<file path="src/rtl/spi_pkg.sv">
// spi_pkg: shared constants for the SPI responder.
package spi_pkg;
  localparam logic [1:0] ST_IDLE  = 2'd0;
  localparam logic [1:0] ST_LOAD  = 2'd1;
  localparam logic [1:0] ST_SHIFT = 2'd2;
  localparam logic [7:0] SPI_IDLE_BYTE = 8'hFF;
  localparam int SPI_BITS = 8;
  localparam int SPI_SYNC_DEPTH = 2;
endpackage

</file>
<file path="src/rtl/spi_sync_edge.sv">
// spi_sync_edge: multi-flop synchronizer plus one edge register for rise/fall pulses.
module spi_sync_edge
  import spi_pkg::*;
#(
  parameter logic INIT = 1'b0
) (
  input  logic clk,
  input  logic rst,
  input  logic d,
  output logic level,
  output logic rise,
  output logic fall
);
  logic [SPI_SYNC_DEPTH:0] sr;
  always_ff @(posedge clk or negedge rst)
    if (!rst) sr <= {(SPI_SYNC_DEPTH + 1){INIT}};
    else sr <= {sr[SPI_SYNC_DEPTH-1:0], d};
  assign level = sr[SPI_SYNC_DEPTH-1];
  assign rise = level & ~sr[SPI_SYNC_DEPTH];
  assign fall = ~level & sr[SPI_SYNC_DEPTH];
endmodule

</file>
<file path="src/rtl/spi_slave_rx.sv">
// spi_slave_rx: oversampled CPOL=0/CPHA=1 SPI responder moving bytes between the bus and external FIFOs.
module spi_slave_rx
  import spi_pkg::*;
(
  input  logic       clk,
  input  logic       rst,
  input  logic       cs,
  input  logic       sck,
  input  logic       mosi,
  output logic       miso,
  output logic [7:0] dout,
  output logic       rx_fifo_wr,
  input  logic       rx_fifo_full,
  input  logic [7:0] din,
  output logic       tx_fifo_rd,
  input  logic       tx_fifo_empty,
  output logic       busy,
  output logic       overflow,
  output logic       underrun,
  input  logic       err_clr
);
  logic cs_s, cs_rise, cs_fall, sck_rise, sck_fall, mosi_s;
  logic sck_level_unused, mosi_rise_unused, mosi_fall_unused;
  logic [1:0] state;
  logic [$clog2(SPI_BITS)-1:0] cnt;
  logic [SPI_BITS-1:0] tx_shift, rx_shift, rx_next;
  logic miso_q, byte_ok, load_ok;

  spi_sync_edge #(.INIT(1'b1)) u_cs (
    .clk(clk), .rst(rst), .d(cs), .level(cs_s), .rise(cs_rise), .fall(cs_fall)
  );
  spi_sync_edge #(.INIT(1'b0)) u_sck (
    .clk(clk), .rst(rst), .d(sck), .level(sck_level_unused), .rise(sck_rise), .fall(sck_fall)
  );
  spi_sync_edge #(.INIT(1'b0)) u_mosi (
    .clk(clk), .rst(rst), .d(mosi), .level(mosi_s), .rise(mosi_rise_unused), .fall(mosi_fall_unused)
  );

  // a cs rise in the same cycle as the last sck fall discards the byte
  assign rx_next = {rx_shift[SPI_BITS-2:0], mosi_s};
  assign byte_ok = (state == ST_SHIFT) && sck_fall && (cnt == '1) && !cs_rise;
  assign load_ok = (state == ST_LOAD) && !cs_rise;
  assign tx_fifo_rd = load_ok && !tx_fifo_empty;
  assign busy = ~cs_s;
  assign miso = (state == ST_IDLE) ? 1'b1 : miso_q;

  always_ff @(posedge clk or negedge rst)
    if (!rst) begin
      state <= ST_IDLE;
      cnt <= '0;
      tx_shift <= '0;
      rx_shift <= '0;
      miso_q <= 1'b1;
      dout <= '0;
      rx_fifo_wr <= 1'b0;
      overflow <= 1'b0;
      underrun <= 1'b0;
    end else begin
      rx_fifo_wr <= byte_ok && !rx_fifo_full;
      overflow <= (overflow && !err_clr) || (byte_ok && rx_fifo_full);
      underrun <= (underrun && !err_clr) || (load_ok && tx_fifo_empty);
      if (cs_rise) begin
        state <= ST_IDLE;
        cnt <= '0;
        miso_q <= 1'b1;
      end else if (state == ST_IDLE) begin
        cnt <= '0;
        state <= cs_fall ? ST_LOAD : ST_IDLE;
      end else if (state == ST_LOAD) begin
        tx_shift <= tx_fifo_empty ? SPI_IDLE_BYTE : din;
        state <= ST_SHIFT;
      end else begin
        if (sck_rise) begin
          miso_q <= tx_shift[SPI_BITS-1];
          tx_shift <= {tx_shift[SPI_BITS-2:0], 1'b0};
        end
        if (sck_fall) begin
          rx_shift <= rx_next;
          cnt <= cnt + 1'b1;
        end
        if (byte_ok) begin
          dout <= rx_next;
          state <= ST_LOAD;
        end
      end
    end
endmodule

</file>
<file path="config.mk">
export PLATFORM = asap7
export DESIGN_NAME = spi_slave_rx
export DESIGN_NICKNAME = d
export VERILOG_FILES = /design/src/rtl/spi_pkg.sv /design/src/rtl/spi_sync_edge.sv /design/src/rtl/spi_slave_rx.sv
export SDC_FILE = /design/constraint.sdc
export NUM_CORES = 1
export LEC_CHECK = 0
export ABC_AREA = 1
export BUFFER_PORTS_ARGS = -buffer_cell BUFx3_ASAP7_75t_R
export CORE_ASPECT_RATIO = 1.75
export CORE_MARGIN = 1
export CORE_UTILIZATION = 45
export CORNER = BC
export DETAILED_ROUTE_END_ITERATION = 10
export PLACE_DENSITY = 0.66
export SLEW_MARGIN = 0
export SYNTH_ARGS = -nofsm -noshare
export SYNTH_HDL_FRONTEND = slang
export SYNTH_SLANG_ARGS = --single-unit
</file>
<file path="constraint.sdc">
# times in ps, capacitances in fF
create_clock -name clk -period 350 [get_ports clk]
set_input_delay 35 -clock clk [delete_from_list [all_inputs] [get_ports clk]]
set_output_delay 35 -clock clk [all_outputs]
set_load 0.5 [all_outputs]
</file>
Word-level counts from Yosys, hierarchy flattened
Index checks and enable logic that the tools add are counted.

operators by class
  $add $sub $neg = 1
  eq/ne operators = 6
  multiplexer cells = 17
  bitwise gates (word level) = 11
  reduce and logical (&&, ||, !) cells = 26

operators with widths
  cell                 number
  $mux 8               3
  $mux 3               4
  $logic_and 1x1->1    10
  $mux 2               4
  $reduce_and 4->1     2
  $not 1->1            7
  $mux 1               6
  $reduce_and 3->1     2
  $and 1x1->1          4
  $logic_not 1->1      4
  $ne 2x2->1 const B   2
  $reduce_bool 2->1    2
  $reduce_bool 4->1    1
  $add 3x1->3 const B  1
  $eq 3x3->1 const B   1
  $ne 3x3->1 const B   1
  $reduce_bool 3->1    1
  $eq 2x1->1 const B   1
  $eq 2x2->1 const B   1
  $logic_not 2->1      1
  $logic_or 1x1->1     2
  $reduce_and 2->1     1

storage, ports and cells
  flip-flop bits (word level) = 40
  bits of input ports = 16
  output and inout bits = 14
  logic and storage cells = 73

Logic depth before layout (Yosys ltp)
Gate-level depths: netlist of run 1.

  depth after elaboration = 9
  depth in mapped cells = 6
  mapped depth without buffers = 6

Modules after synthesis
From an unflattened synthesis of run 1, not the netlist that was laid out.

second synthesis, totals
  cells, all modules = 204
  area total of the unflattened synthesis = 30.297 um^2

modules (own cells, without submodules)
  module         instances  cells each  area each (um^2)  seq. area each (um^2)
  spi_slave_rx   1          177         25.486            12.131
  spi_sync_edge  3          9           1.604             1.137

Worst setup path after synthesis of run 1
No wires, ideal clock.

  path kind = register to register
  start = reg u_sck.sr[1]
  end = reg dout[1]
  setup time = 15.4 ps
  data arrival time = 146.1 ps
  data required time = 334.6 ps
  slack = 188.6 ps
  cell stages (with the launch flop) = 7
  buffers on the path = 1
  clock period less this slack = 161.4 ps
  cells stage by stage = DFFASRHQNx1 INVx6 NOR2x2 NAND2x2 BUFx12f OAI21x1 OAI21x1

on the way
  longest elaborated chain between the ends = 6

ends and longest elaborated chain
  element                            RTL line             RTL
  from (decl)                        spi_sync_edge.sv:14  logic [SPI_SYNC_DEPTH:0] sr;
  from (signal assigned)             spi_sync_edge.sv:16  if (!rst) sr <= {(SPI_SYNC_DEPTH + 1){INIT}};
  from (signal assigned)             spi_sync_edge.sv:17  else sr <= {sr[SPI_SYNC_DEPTH-1:0], d};
  $not 1->1                          spi_sync_edge.sv:20  assign fall = ~level & sr[SPI_SYNC_DEPTH];
  $and 1x1->1                        spi_sync_edge.sv:20
  $logic_and 1x1->1 (3 in series)    spi_slave_rx.sv:41   assign byte_ok = (state == ST_SHIFT) && sck_fall && (cnt == '1) && !cs_rise;
  $reduce_and 4->1 (no source line)  --
  to (signal assigned)               spi_slave_rx.sv:82   dout <= rx_next;
  to (decl)                          spi_slave_rx.sv:11   output logic [7:0] dout,

Every way passes these cells.
A chain may end at the register's enable or synchronous reset.

Final worst setup path of run 1
  start = reg state[1]
  end = out tx_fifo_rd

on the way
  longest elaborated chain between the ends = 3

ends and longest elaborated chain
  element                 RTL line            RTL
  from (decl)             spi_slave_rx.sv:24  logic [1:0] state;
  from (signal assigned)  spi_slave_rx.sv:68  state <= cs_fall ? ST_LOAD : ST_IDLE;
  $eq 2x1->1              spi_slave_rx.sv:42  assign load_ok = (state == ST_LOAD) && !cs_rise;
  $logic_and 1x1->1       spi_slave_rx.sv:42
  $logic_and 1x1->1       spi_slave_rx.sv:43  assign tx_fifo_rd = load_ok && !tx_fifo_empty;
  to (decl)               spi_slave_rx.sv:15  output logic tx_fifo_rd,

Every way passes these cells.

==> results of run 1 <==
## synth_stat cells (2+ instances only)
| cell type | instances | share of area, % |
|---|---|---|
| NAND2x2 | 2 | 0.94 |
| BUFx2 | 2 | 0.47 |
| OAI21x1 | 44 | 17 |
| AND3x1 | 4 | 1.1 |
| INVx2 | 2 | 0.38 |
| NOR2x1 | 21 | 5.9 |
| BUFx3 | 2 | 0.57 |
| AO21x1 | 9 | 2.5 |
| NAND2x1 | 10 | 2.8 |
| NAND3x1 | 3 | 1.6 |
| INVx1 | 37 | 5.2 |
| AOI21x1 | 11 | 4.2 |
| DFFASRHQNx1 | 40 | 49 |
## cell type report
class | count | area (um2) | share of cell area (%)
Sequential cell | 40 | 15.2 | 40.2
Clock buffer | 8 | 0.831 | 2.20
Multi-Input combinational cell | 114 | 12.7 | 33.7
Inverter | 41 | 1.92 | 5.10
Timing Repair Buffer | 36 | 3.05 | 8.07
Tap cell | 80 | 2.33 | 6.18
Tie cell | 40 | 1.75 | 4.63
## report_power, final
part	switching [W]	internal, W	leakage, nW	total, W
clock	0.0000545	0.0000543	0.620	0.000109
sequential	0.0000501	0.000189	4.34	0.000239
combinational	0.000159	0.0000903	10.7	0.000249
total	0.000264	0.000333	15.6	0.000597
## state kept, by name (all words and copies together) (netlist names), 2 cells and up
register and cells:
dout 8, tx_shift 8, u_sck.sr 3, state 2
rx_shift 7, u_mosi.sr 2, u_cs.sr 3, cnt 3
## worst max-delay path, stage by stage, from the launching register on
cell and delay (ps):
DFFASRHQNx1 75, INVx3 18, NOR2x1 36, AND3x1 27, BUFx3 12
## routing by layer
layer	part of all wire, %	track usage, %	routed length [um]
M2	32	11.6	162
M3	56	14.5	284
M4	7.9	2.50	40
M5	3.9	2.81	20
M6	0	0	0
M7	0	0	0
## through the flow
| step | std cells | hold WS [ps] | worst slack (ps) | total power [W] | utilization (%) |
|---|---|---|---|---|---|
| after floorplan | 242 | 9.21 | 189 | 0.000470 | - |
| after global placement | 344 | 30.9 | 143 | 0.000491 | 54.3 |
| after detailed placement | 344 | 31.4 | 143 | 0.000492 | 54.3 |
| after CTS | 356 | 0.902 | 101 | 0.000602 | 56.0 |
| after global routing | 359 | 1.99 | 93.7 | 0.000621 | 56.3 |
| final | 359 | 2.88 | 101 | 0.000597 | 56.3 |
## kinds of logic after synthesis
group | synth area share [%]
buffers and inverters | 9.63
AO/OA/AOI/OAI | 25.1
XOR/XNOR | 0.519
other | 0.142
AND/OR/NAND/NOR | 15.6
flip-flops | 49.1
## worst paths after layout
kind	to	from	cells past startpoint
max	tx_fifo_rd	state[1]	4
min	cnt[1]	rst	1
max reg2reg	dout[2]	state[1]	4
min reg2reg	u_sck.sr[1]	u_sck.sr[0]	1
max in group asynchronous	miso_q	rst	1
min in group clk	tx_shift[0]	din[0]	3
## what timing repair did
action | CTS | global route
hold buffers | 4 | 3
hold endpoints to repair | 4 | 3
setup buffers | 0 | 0
==> results.md, run 1 <==
* Arr. time, crit path at 214 ps
* Clk sink count at 40
* Die height at 13.0 um
* Synth cell types at 29
* Vias at around 1,900
* Die W at ~8.3 um
* RSZ-0062 raised after global routing: false
* First-pass DRT Iterations at 3
* Area grow syn2layout at 22.2%
* Syn_area_per_cell at between 0.15 and 0.2 um2
* Core Region at about 67 um2
* Port buffer count at 29
* Global-route wire length before repair at approximately 850 um
* Worst Setup Path Type: register to output pin
* Residual DRC count at 0
* Most frequent cells in the layout: 44 x OAI21x1, 40 x DFFASRHQNx1, 40 x TIEHIx1
* Initial drt markers at 36
* Leakage power at 15.6 nW
* Syn Inst Count at 203
* Synthesis Warnings at 1
* #FFs+latches synth at 40
* Nets@finish at around 300
* Number of max-cap violations at 0
* Total track usage at between 6 and 7%
* Post-cts sizing count at 0
* PwrDens at between 15,000 and 20,000 nW/um2
* Cts bufs inserted at 5
* DR vias/cell at ~5.2
* CP endpoint kind: output pin
* Final Critical Period at 249 ps
* Latest clock arrival within the worst-skew pair at ~42 ps
* Final cycle utilization of the critical path at a little under three quarters
* Routed len/inst at 1.42 um
* # setup viols final at 0
* Htree depth at 2
* GRT overflow at 0
* Main flop type after synthesis: DFFASRHQNx1
* I/O pins at 30
* Max Fclk at roughly 4000 MHz
* Routed WL at between 500 and 600 um
* Placed Area at 36.4 um2
* Clock root buffer: BUFx4
* Fraction of registers with async set or reset after synthesis at 100%
* Commonest non-fill, non-tap cell in the layout: OAI21x1
* R2r setup slk at roughly 140 ps
* Register area share after synthesis at 49.1%
* Clock-pin slew on the worst setup and hold paths at 17 ps
* Vias in the first global route at about 1,900
* Post-Route Skew at between 2 and 2.5 ps
* Outcome: finished, final reports clean
* Finished Cell Area at approximately 38 um2
* Crit path required time at between 300 and 400 ps
* Actual slew at the worst max-slew pin at around 99 ps
* DP HPWL at between 300 and 400 um
* GPL Wtd Cong at about 0.5
* Cell area after synthesis at just over 30 um2
* Largest net degree at the start of global routing at just over 40
* Initial Util at between 40% and 50%
* Fraction of layout cells with a size suffix above 1 at just under 20%
* Fill count at approximately 380
* Maximum vdd drop at between 3 and 4 mV
* Max-slew violations at 0
* Final TNS setup at 0 ps
* CTS tree: built
* CP Launch Type: register
* HP Class: input pin to async pin
* CP max FO at 9
* CTS Buffer Depth at 2
* # rows at 40
* ANT cells at 0
* Slew headroom at 69.2%
* Final Hold Viols at 0
* ANT nets after route at 0
* Die ar. at 107 um2
Note: power is estimated with default switching activity, not from simulation.
==> run 2: changes to the inputs <==
Clock period 350 ps to 260 ps, I/O delays scaled along.
==> run 2 against run 1 <==
  * Clock skew up 0.15 ps
  * Cell count rose by 1.9%
  * Count of clock-buffer cells in the layout stayed put
  * Highest routed layer unchanged
  * Critical endpoint unchanged
  * Via count increased by 3.7%
  * Largest power group unchanged
==> results.md, run 2 (synthesized netlist as in run 1, its figures left out) <==
* DR vias/cell at 5.32 (+1.7%)
* Number of max-cap violations at 0 (unchanged)
* M4 wire length at 36 um (-10%)
* Port buffer count at 29 (unchanged)
* Final cycle utilization of the critical path at 92.0%
* Global-route wire length before repair at 898 um (+5.3%)
* Clock share of power at 22.4% (+4.2 points)
* Initial drt markers at 51 (+42%)
* Max-slew violations at 0 (unchanged)
* Final Critical Period at 239 ps
* RSZ-0062 raised after global routing: false
* HP Class: input pin to async pin
* Core Region at 67.1 um2 (unchanged)
* First-pass DRT Iterations at 2 (-1)
* Vias at 1,948 (+3.7%)
* Residual DRC count at 0 (unchanged)
* Placed Cells at 345 (+0.29%)
* Htree depth at 2 (unchanged)
* CTS Buffer Depth at 2 (unchanged)
* Fill count at 387 (+1.0%)
* FF-to-FF End: dout[5]
* Final TNS setup at 0 ps (unchanged)
* Vias in the first global route at 1,989 (+4.2%)
* Routed len/inst at 1.43 um (+0.98%)
* Switching portion of total power at 42.1% (-2.0 points)
* GPL Wtd Cong at 0.494 (-1.0%)
* Maximum vdd drop at 4.39 mV (+20%)
* ANT nets after route at 0 (unchanged)
* Die height at 13.0 um (unchanged)
* Largest net degree at the start of global routing at 41 (unchanged)
* Regs by FF count: dout: 8 flops, tx_shift: 8 flops, rx_shift: 7 flops
* Logic pwr share at 40.0% (-1.8 points)
* Actual slew at the worst max-slew pin at 104 ps (+5.68 ps)
* Crit path to: tx_fifo_rd
* Initial Util at 46.1% (unchanged)
* Cts bufs inserted at 5 (unchanged)
* CP max FO at 9 (unchanged)
* Clock-pin slew on the worst setup and hold paths at 17 ps (about the same)
* Seq pwr share at 37.6% (-2.4 points)
* Total internal power at 0.000495 W (+49%)
* ANT cells at 0 (unchanged)
* Most frequent cells in the layout: 44 x OAI21x1, 40 x DFFASRHQNx1, 40 x TIEHIx1
* CP Launch Type: register
* DRT M2 WL at 163 um (+0.62%)
* DR WL M3 at 304 um (+7.0%)
* Fraction of layout cells with a size suffix above 1 at 21.7% (+2.0 points)
* Setup crit start: state[1]
* Final Non-Filler Cells at 366 (+1.9%)
* PwrDens at 22,200 nW/um2 (+40%)
* CP endpoint kind: output pin
* Final core utilization at 57.6% (+1.3 points)
* Latest clock arrival within the worst-skew pair at 42 ps (about the same)
* CTS tree: built
* Worst Setup Path Type: register to output pin
* Area grow syn2layout at 25.0%
* GRT overflow at 0 (unchanged)
* Die W at 8.26 um (unchanged)
* Final Hold Viols at 0 (unchanged)
* Clk sink count at 40 (unchanged)
* Routed WL at 524 um (+2.9%)
* # setup viols final at 0 (unchanged)
* Commonest non-fill, non-tap cell in the layout: OAI21x1
* # rows at 40 (unchanged)
* DR top layer: M5
* Critical R2R Launch: u_sck.sr[2]
* Nets@finish at 301 (+2.4%)
* Cell depth of the worst flop-to-flop path at 4 (unchanged)
* Psw at 0.000361 W (+37%)
* DP HPWL at 397 um (+2.9%)
* Leakage power at 16.4 nW (+4.7%)
* Slew headroom at 67.4% (-1.8 points)
* Post-Route Skew at 2.32 ps (+0.150 ps)
* Outcome: finished, final reports clean
* Clock root buffer: BUFx4
* R2r setup slk at 74 ps (-65 ps)
* Die ar. at 107 um2 (unchanged)
* Arr. time, crit path at 213 ps (about the same)
* Post-CTS Repair Setup Buffers at 0 (unchanged)
* Crit path required time at 234 ps (-81 ps)
* Total track usage at 6.74% (+0.29 points)
* I/O pins at 30 (unchanged)
* Max Fclk at between 4000 and 5000 MHz
-- run 2: changes by cell type in the layout (fill, tap and decap cells not counted) --
cell,previous run,this run
BUFx12,0,2
BUFx2,9,13
BUFx3,29,30
-- run 2: per-stage QoR --
step	total power [W]	cell area, um2	setup WS, ps	hold slack [ps]
CTS	0.000862	38.6	19.7	3.50
finish	0.000856	38.6	20.8	2.08
floorplan	0.000632	32.6	98.6	0.208
global route	0.000890	38.6	12.1	2.41
global placement	0.000664	36.5	68.5	26.2
detailed placement	0.000666	36.5	67.1	26.3
-- run 2: how the worst min path moves through the flow --
stage | startpoint | to | slack [ps] | cells past startpoint
detailed placement | sck | u_sck.sr[0] | 26 | 1
global placement | cs | u_cs.sr[0] | 26 | 1
finish | rst | cnt[1] | 2 | 2
CTS | mosi | u_mosi.sr[0] | 3 | 3
floorplan | rst | miso_q | 0.2 | 0
global route | cs | u_cs.sr[0] | 2 | 3
-- run 2: routing by layer --
metal  vias to the layer above  GRT usage [%]
M1                         764              -
M2                        1071           12.0
M3                          90           15.7
M4                          23           2.22
M5                           0           2.69
M6                           0              0
M7                           -              0
-- run 2: power groups by stage --
stage / sequential, W / clock [W] / combinational [W]
2_1_floorplan: 0.000301 / 0 / 0.000331
3_3_place_gp: 0.000327 / 0 / 0.000337
3_5_place_dp: 0.000327 / 0 / 0.000339
4_1_cts: 0.000322 / 0.000195 / 0.000345
5_1_grt: 0.000326 / 0.000201 / 0.000362
6_report: 0.000322 / 0.000192 / 0.000342
-- run 2: layout make-up --
type	instances	area (um2)	share of cell area (%)
inverters	41	1.92	4.98
multi-input cells	114	12.7	32.9
flip-flops and latches	40	15.2	39.3
tie cells	40	1.75	4.53
well taps	80	2.33	6.04
clock buffers	8	1.15	2.98
repair buffers	43	3.57	9.25
-- run 2: repair_timing --
action | in CTS | in global routing
gates resized for setup | 0 | 0
hold endpoints to repair | 43 | 0
hold buffers | 13 | 0
-- run 2: worst max-delay path: stages, from the launching register on --
cell	delay, ps
DFFASRHQNx1	75
INVx3	18
NOR2x1	36
AND3x1	27
BUFx3	12
==> run 3: changes to the inputs <==
Clock period 260 ps to 310 ps, I/O delays scaled along.
==> run 3 against run 2 <==
  * Clock power is 34% lower
  * Wire length shrank 2.5%
  * Non-clock buffer count down 5
  * Core utilization decreased by 1.1 points
  * Highest routed layer unchanged
  * Die area unchanged
  * Sequential power fell by 16%
==> results.md, run 3 (synthesized netlist as in run 1, its figures left out) <==
* Die height at 13.0 um (unchanged)
* Final cycle utilization of the critical path at about four fifths
* Psw at 0.000298 W (-17%)
* GPL Wtd Cong at 0.492 (-0.55%)
* Die ar. at 107 um2 (unchanged)
* CP Launch Type: register
* CP endpoint kind: output pin
* Htree depth at 2 (unchanged)
* Clock share of power at 18.6% (-3.8 points)
* Nets@finish at 296 (-1.7%)
* Routed WL at 511 um (-2.5%)
* ANT cells at 0 (unchanged)
* Post-CTS Repair Setup Buffers at 0 (unchanged)
* CTS Buffer Depth at 2 (unchanged)
* Clock-pin slew on the worst setup and hold paths at 18 ps (about the same)
* ANT nets after route at 0 (unchanged)
* Final hold slack at 2.11 ps (+0.0270 ps)
* DR vias/cell at 5.32 (about the same)
* Setup crit start: state[1]
* HP Class: input pin to register
* # setup viols final at 0 (unchanged)
* Initial Util at 46.1% (unchanged)
* Critical path cell sequence: INVx3, NOR2x1, AND3x1, BUFx3
* CTS tree: built
* Switching portion of total power at 44.0% (+1.8 points)
* Vias in the first global route at 1,914 (-3.8%)
* M4 wire length at 28 um (-22%)
* Hold Crit Start: tx_fifo_empty
* Logic pwr share at 41.7% (+1.7 points)
* Final core utilization at 56.5% (-1.1 points)
* Clock root buffer: BUFx4
* DR WL M3 at 294 um (-3.3%)
* Multi-input gate area at 12.7 um2 (unchanged)
* Initial drt markers at 30 (-41%)
* Most frequent cells in the layout: 44 x OAI21x1, 40 x DFFASRHQNx1, 40 x TIEHIx1
* Core Region at 67.1 um2 (unchanged)
* Vias at 1,916 (-1.6%)
* Outcome: finished, final reports clean
* Slowest stage cell on the critical path: DFFASRHQNx1
* Max-slew violations at 0 (unchanged)
* Critical path's largest stage delay at 75 ps (about the same)
* Slew headroom at 68.3% (+0.82 points)
* Global-route wire length before repair at 870 um (-3.1%)
* RSZ-0062 raised after global routing: false
* Cts bufs inserted at 5 (unchanged)
* DP HPWL at 389 um (-2.0%)
* DR top layer: M5
* Area grow syn2layout at 22.7%
* Fraction of layout cells with a size suffix above 1 at 20.0% (-1.7 points)
* Worst Setup Path Type: register to output pin
* Maximum vdd drop at 3.70 mV (-16%)
* DRT M2 WL at 169 um (+3.7%)
* # rows at 40 (unchanged)
* Register area at 15.2 um2 (unchanged)
* Setup WS post-layout at 62.4 ps (+41.6 ps)
* Final TNS setup at 0 ps (unchanged)
* CP max FO at 9 (unchanged)
* First-pass DRT Iterations at 2 (unchanged)
* PwrDens at 17,900 nW/um2 (-19%)
* Commonest non-fill, non-tap cell in the layout: OAI21x1
* Number of max-cap violations at 0 (unchanged)
* I/O pins at 30 (unchanged)
* Port buffer count at 29 (unchanged)
* Arr. time, crit path at 217 ps (+3 ps)
* Seq pwr share at 39.7% (+2.1 points)
* Total track usage at 6.54% (-0.20 points)
* Residual DRC count at 0 (unchanged)
* R2r setup slk at 99 ps (+25 ps)
* GRT overflow at 0 (unchanged)
* Leakage power at 15.8 nW (-3.8%)
* Final Critical Period at 248 ps
* Die W at 8.26 um (unchanged)
* Largest net degree at the start of global routing at 41 (unchanged)
* Routed len/inst at 1.42 um (-0.86%)
* Crit path required time at 279 ps (+45 ps)
* Actual slew at the worst max-slew pin at 102 ps (-2.63 ps)
* Total internal power at 0.000380 W (-23%)
* Clk sink count at 40 (unchanged)
* Regs by FF count: dout: 8 flops, tx_shift: 8 flops, rx_shift: 7 flops
* Max Fclk at 4040 MHz
* Post-Route Skew at 2.61 ps (+0.287 ps)
* Final Hold Viols at 0 (unchanged)
* Dpl ws at 103 ps (+36.3 ps)
* Latest clock arrival within the worst-skew pair at 42 ps (about the same)
* Critical R2R Launch: state[1]
* Fill count at 381 (-1.6%)
run 3: changes by cell type in the layout (fill, tap and decap cells not counted), sizes merged:
cell	delta
BUF	-6
run 3: layout make-up:
type | count | share of cell area [%]
tie | 40 | 4.62
multi-input combinational | 114 | 33.6
clock buffer | 7 | 2.15
timing repair buffer | 38 | 8.43
inverter | 41 | 5.08
tap | 80 | 6.16
sequential | 40 | 40.0
run 3: path summary, 6_finish.rpt:
kind	cells past startpoint	to
max reg2reg	4	dout[0]
max in group asynchronous	2	u_cs.sr[0]
min	3	tx_shift[0]
min reg2reg	1	u_sck.sr[1]
max	4	tx_fifo_rd
min in group asynchronous	2	u_sck.sr[1]
run 3: worst max-delay path, delay by kind of cell, from the launching register on:
kind / cells / cell delay, ps
buffers and inverters: 2 / 31
DFF: 1 / 75
and+or+nand+nor: 2 / 64
run 3: per-stage QoR:
stage | power [W] | cells | area [um2]
after floorplan | 0.000530 | 242 | 32.6
after global placement | 0.000556 | 344 | 36.4
after detailed placement | 0.000557 | 344 | 36.4
after CTS | 0.000684 | 359 | 37.8
after global routing | 0.000705 | 360 | 37.9
final | 0.000678 | 360 | 37.9
run 3: power groups by stage:
stage	Clock (W)	Sequential [W]	Combinational, W
2_1_floorplan	0	0.000253	0.000278
5_1_grt	0.000132	0.000272	0.000301
6_report	0.000126	0.000269	0.000283
3_3_place_gp	0	0.000274	0.000282
3_5_place_dp	0	0.000274	0.000283
4_1_cts	0.000128	0.000269	0.000286
run 3: metal layers:
| metal | GRT usage, % | vias to the layer above |
|---|---|---|
| M2 | 11.8 | 1079 |
| M5 | 2.93 | 0 |
| M6 | 0 | 0 |
| M7 | 0 | - |
| M1 | - | 753 |
| M3 | 15.0 | 59 |
| M4 | 2.03 | 25 |
run 3: what timing repair did:
item,CTS,global route
hold endpoints to repair,6,1
setup endpoints to repair,0,0
resized for setup,0,0
hold buffers,8,1
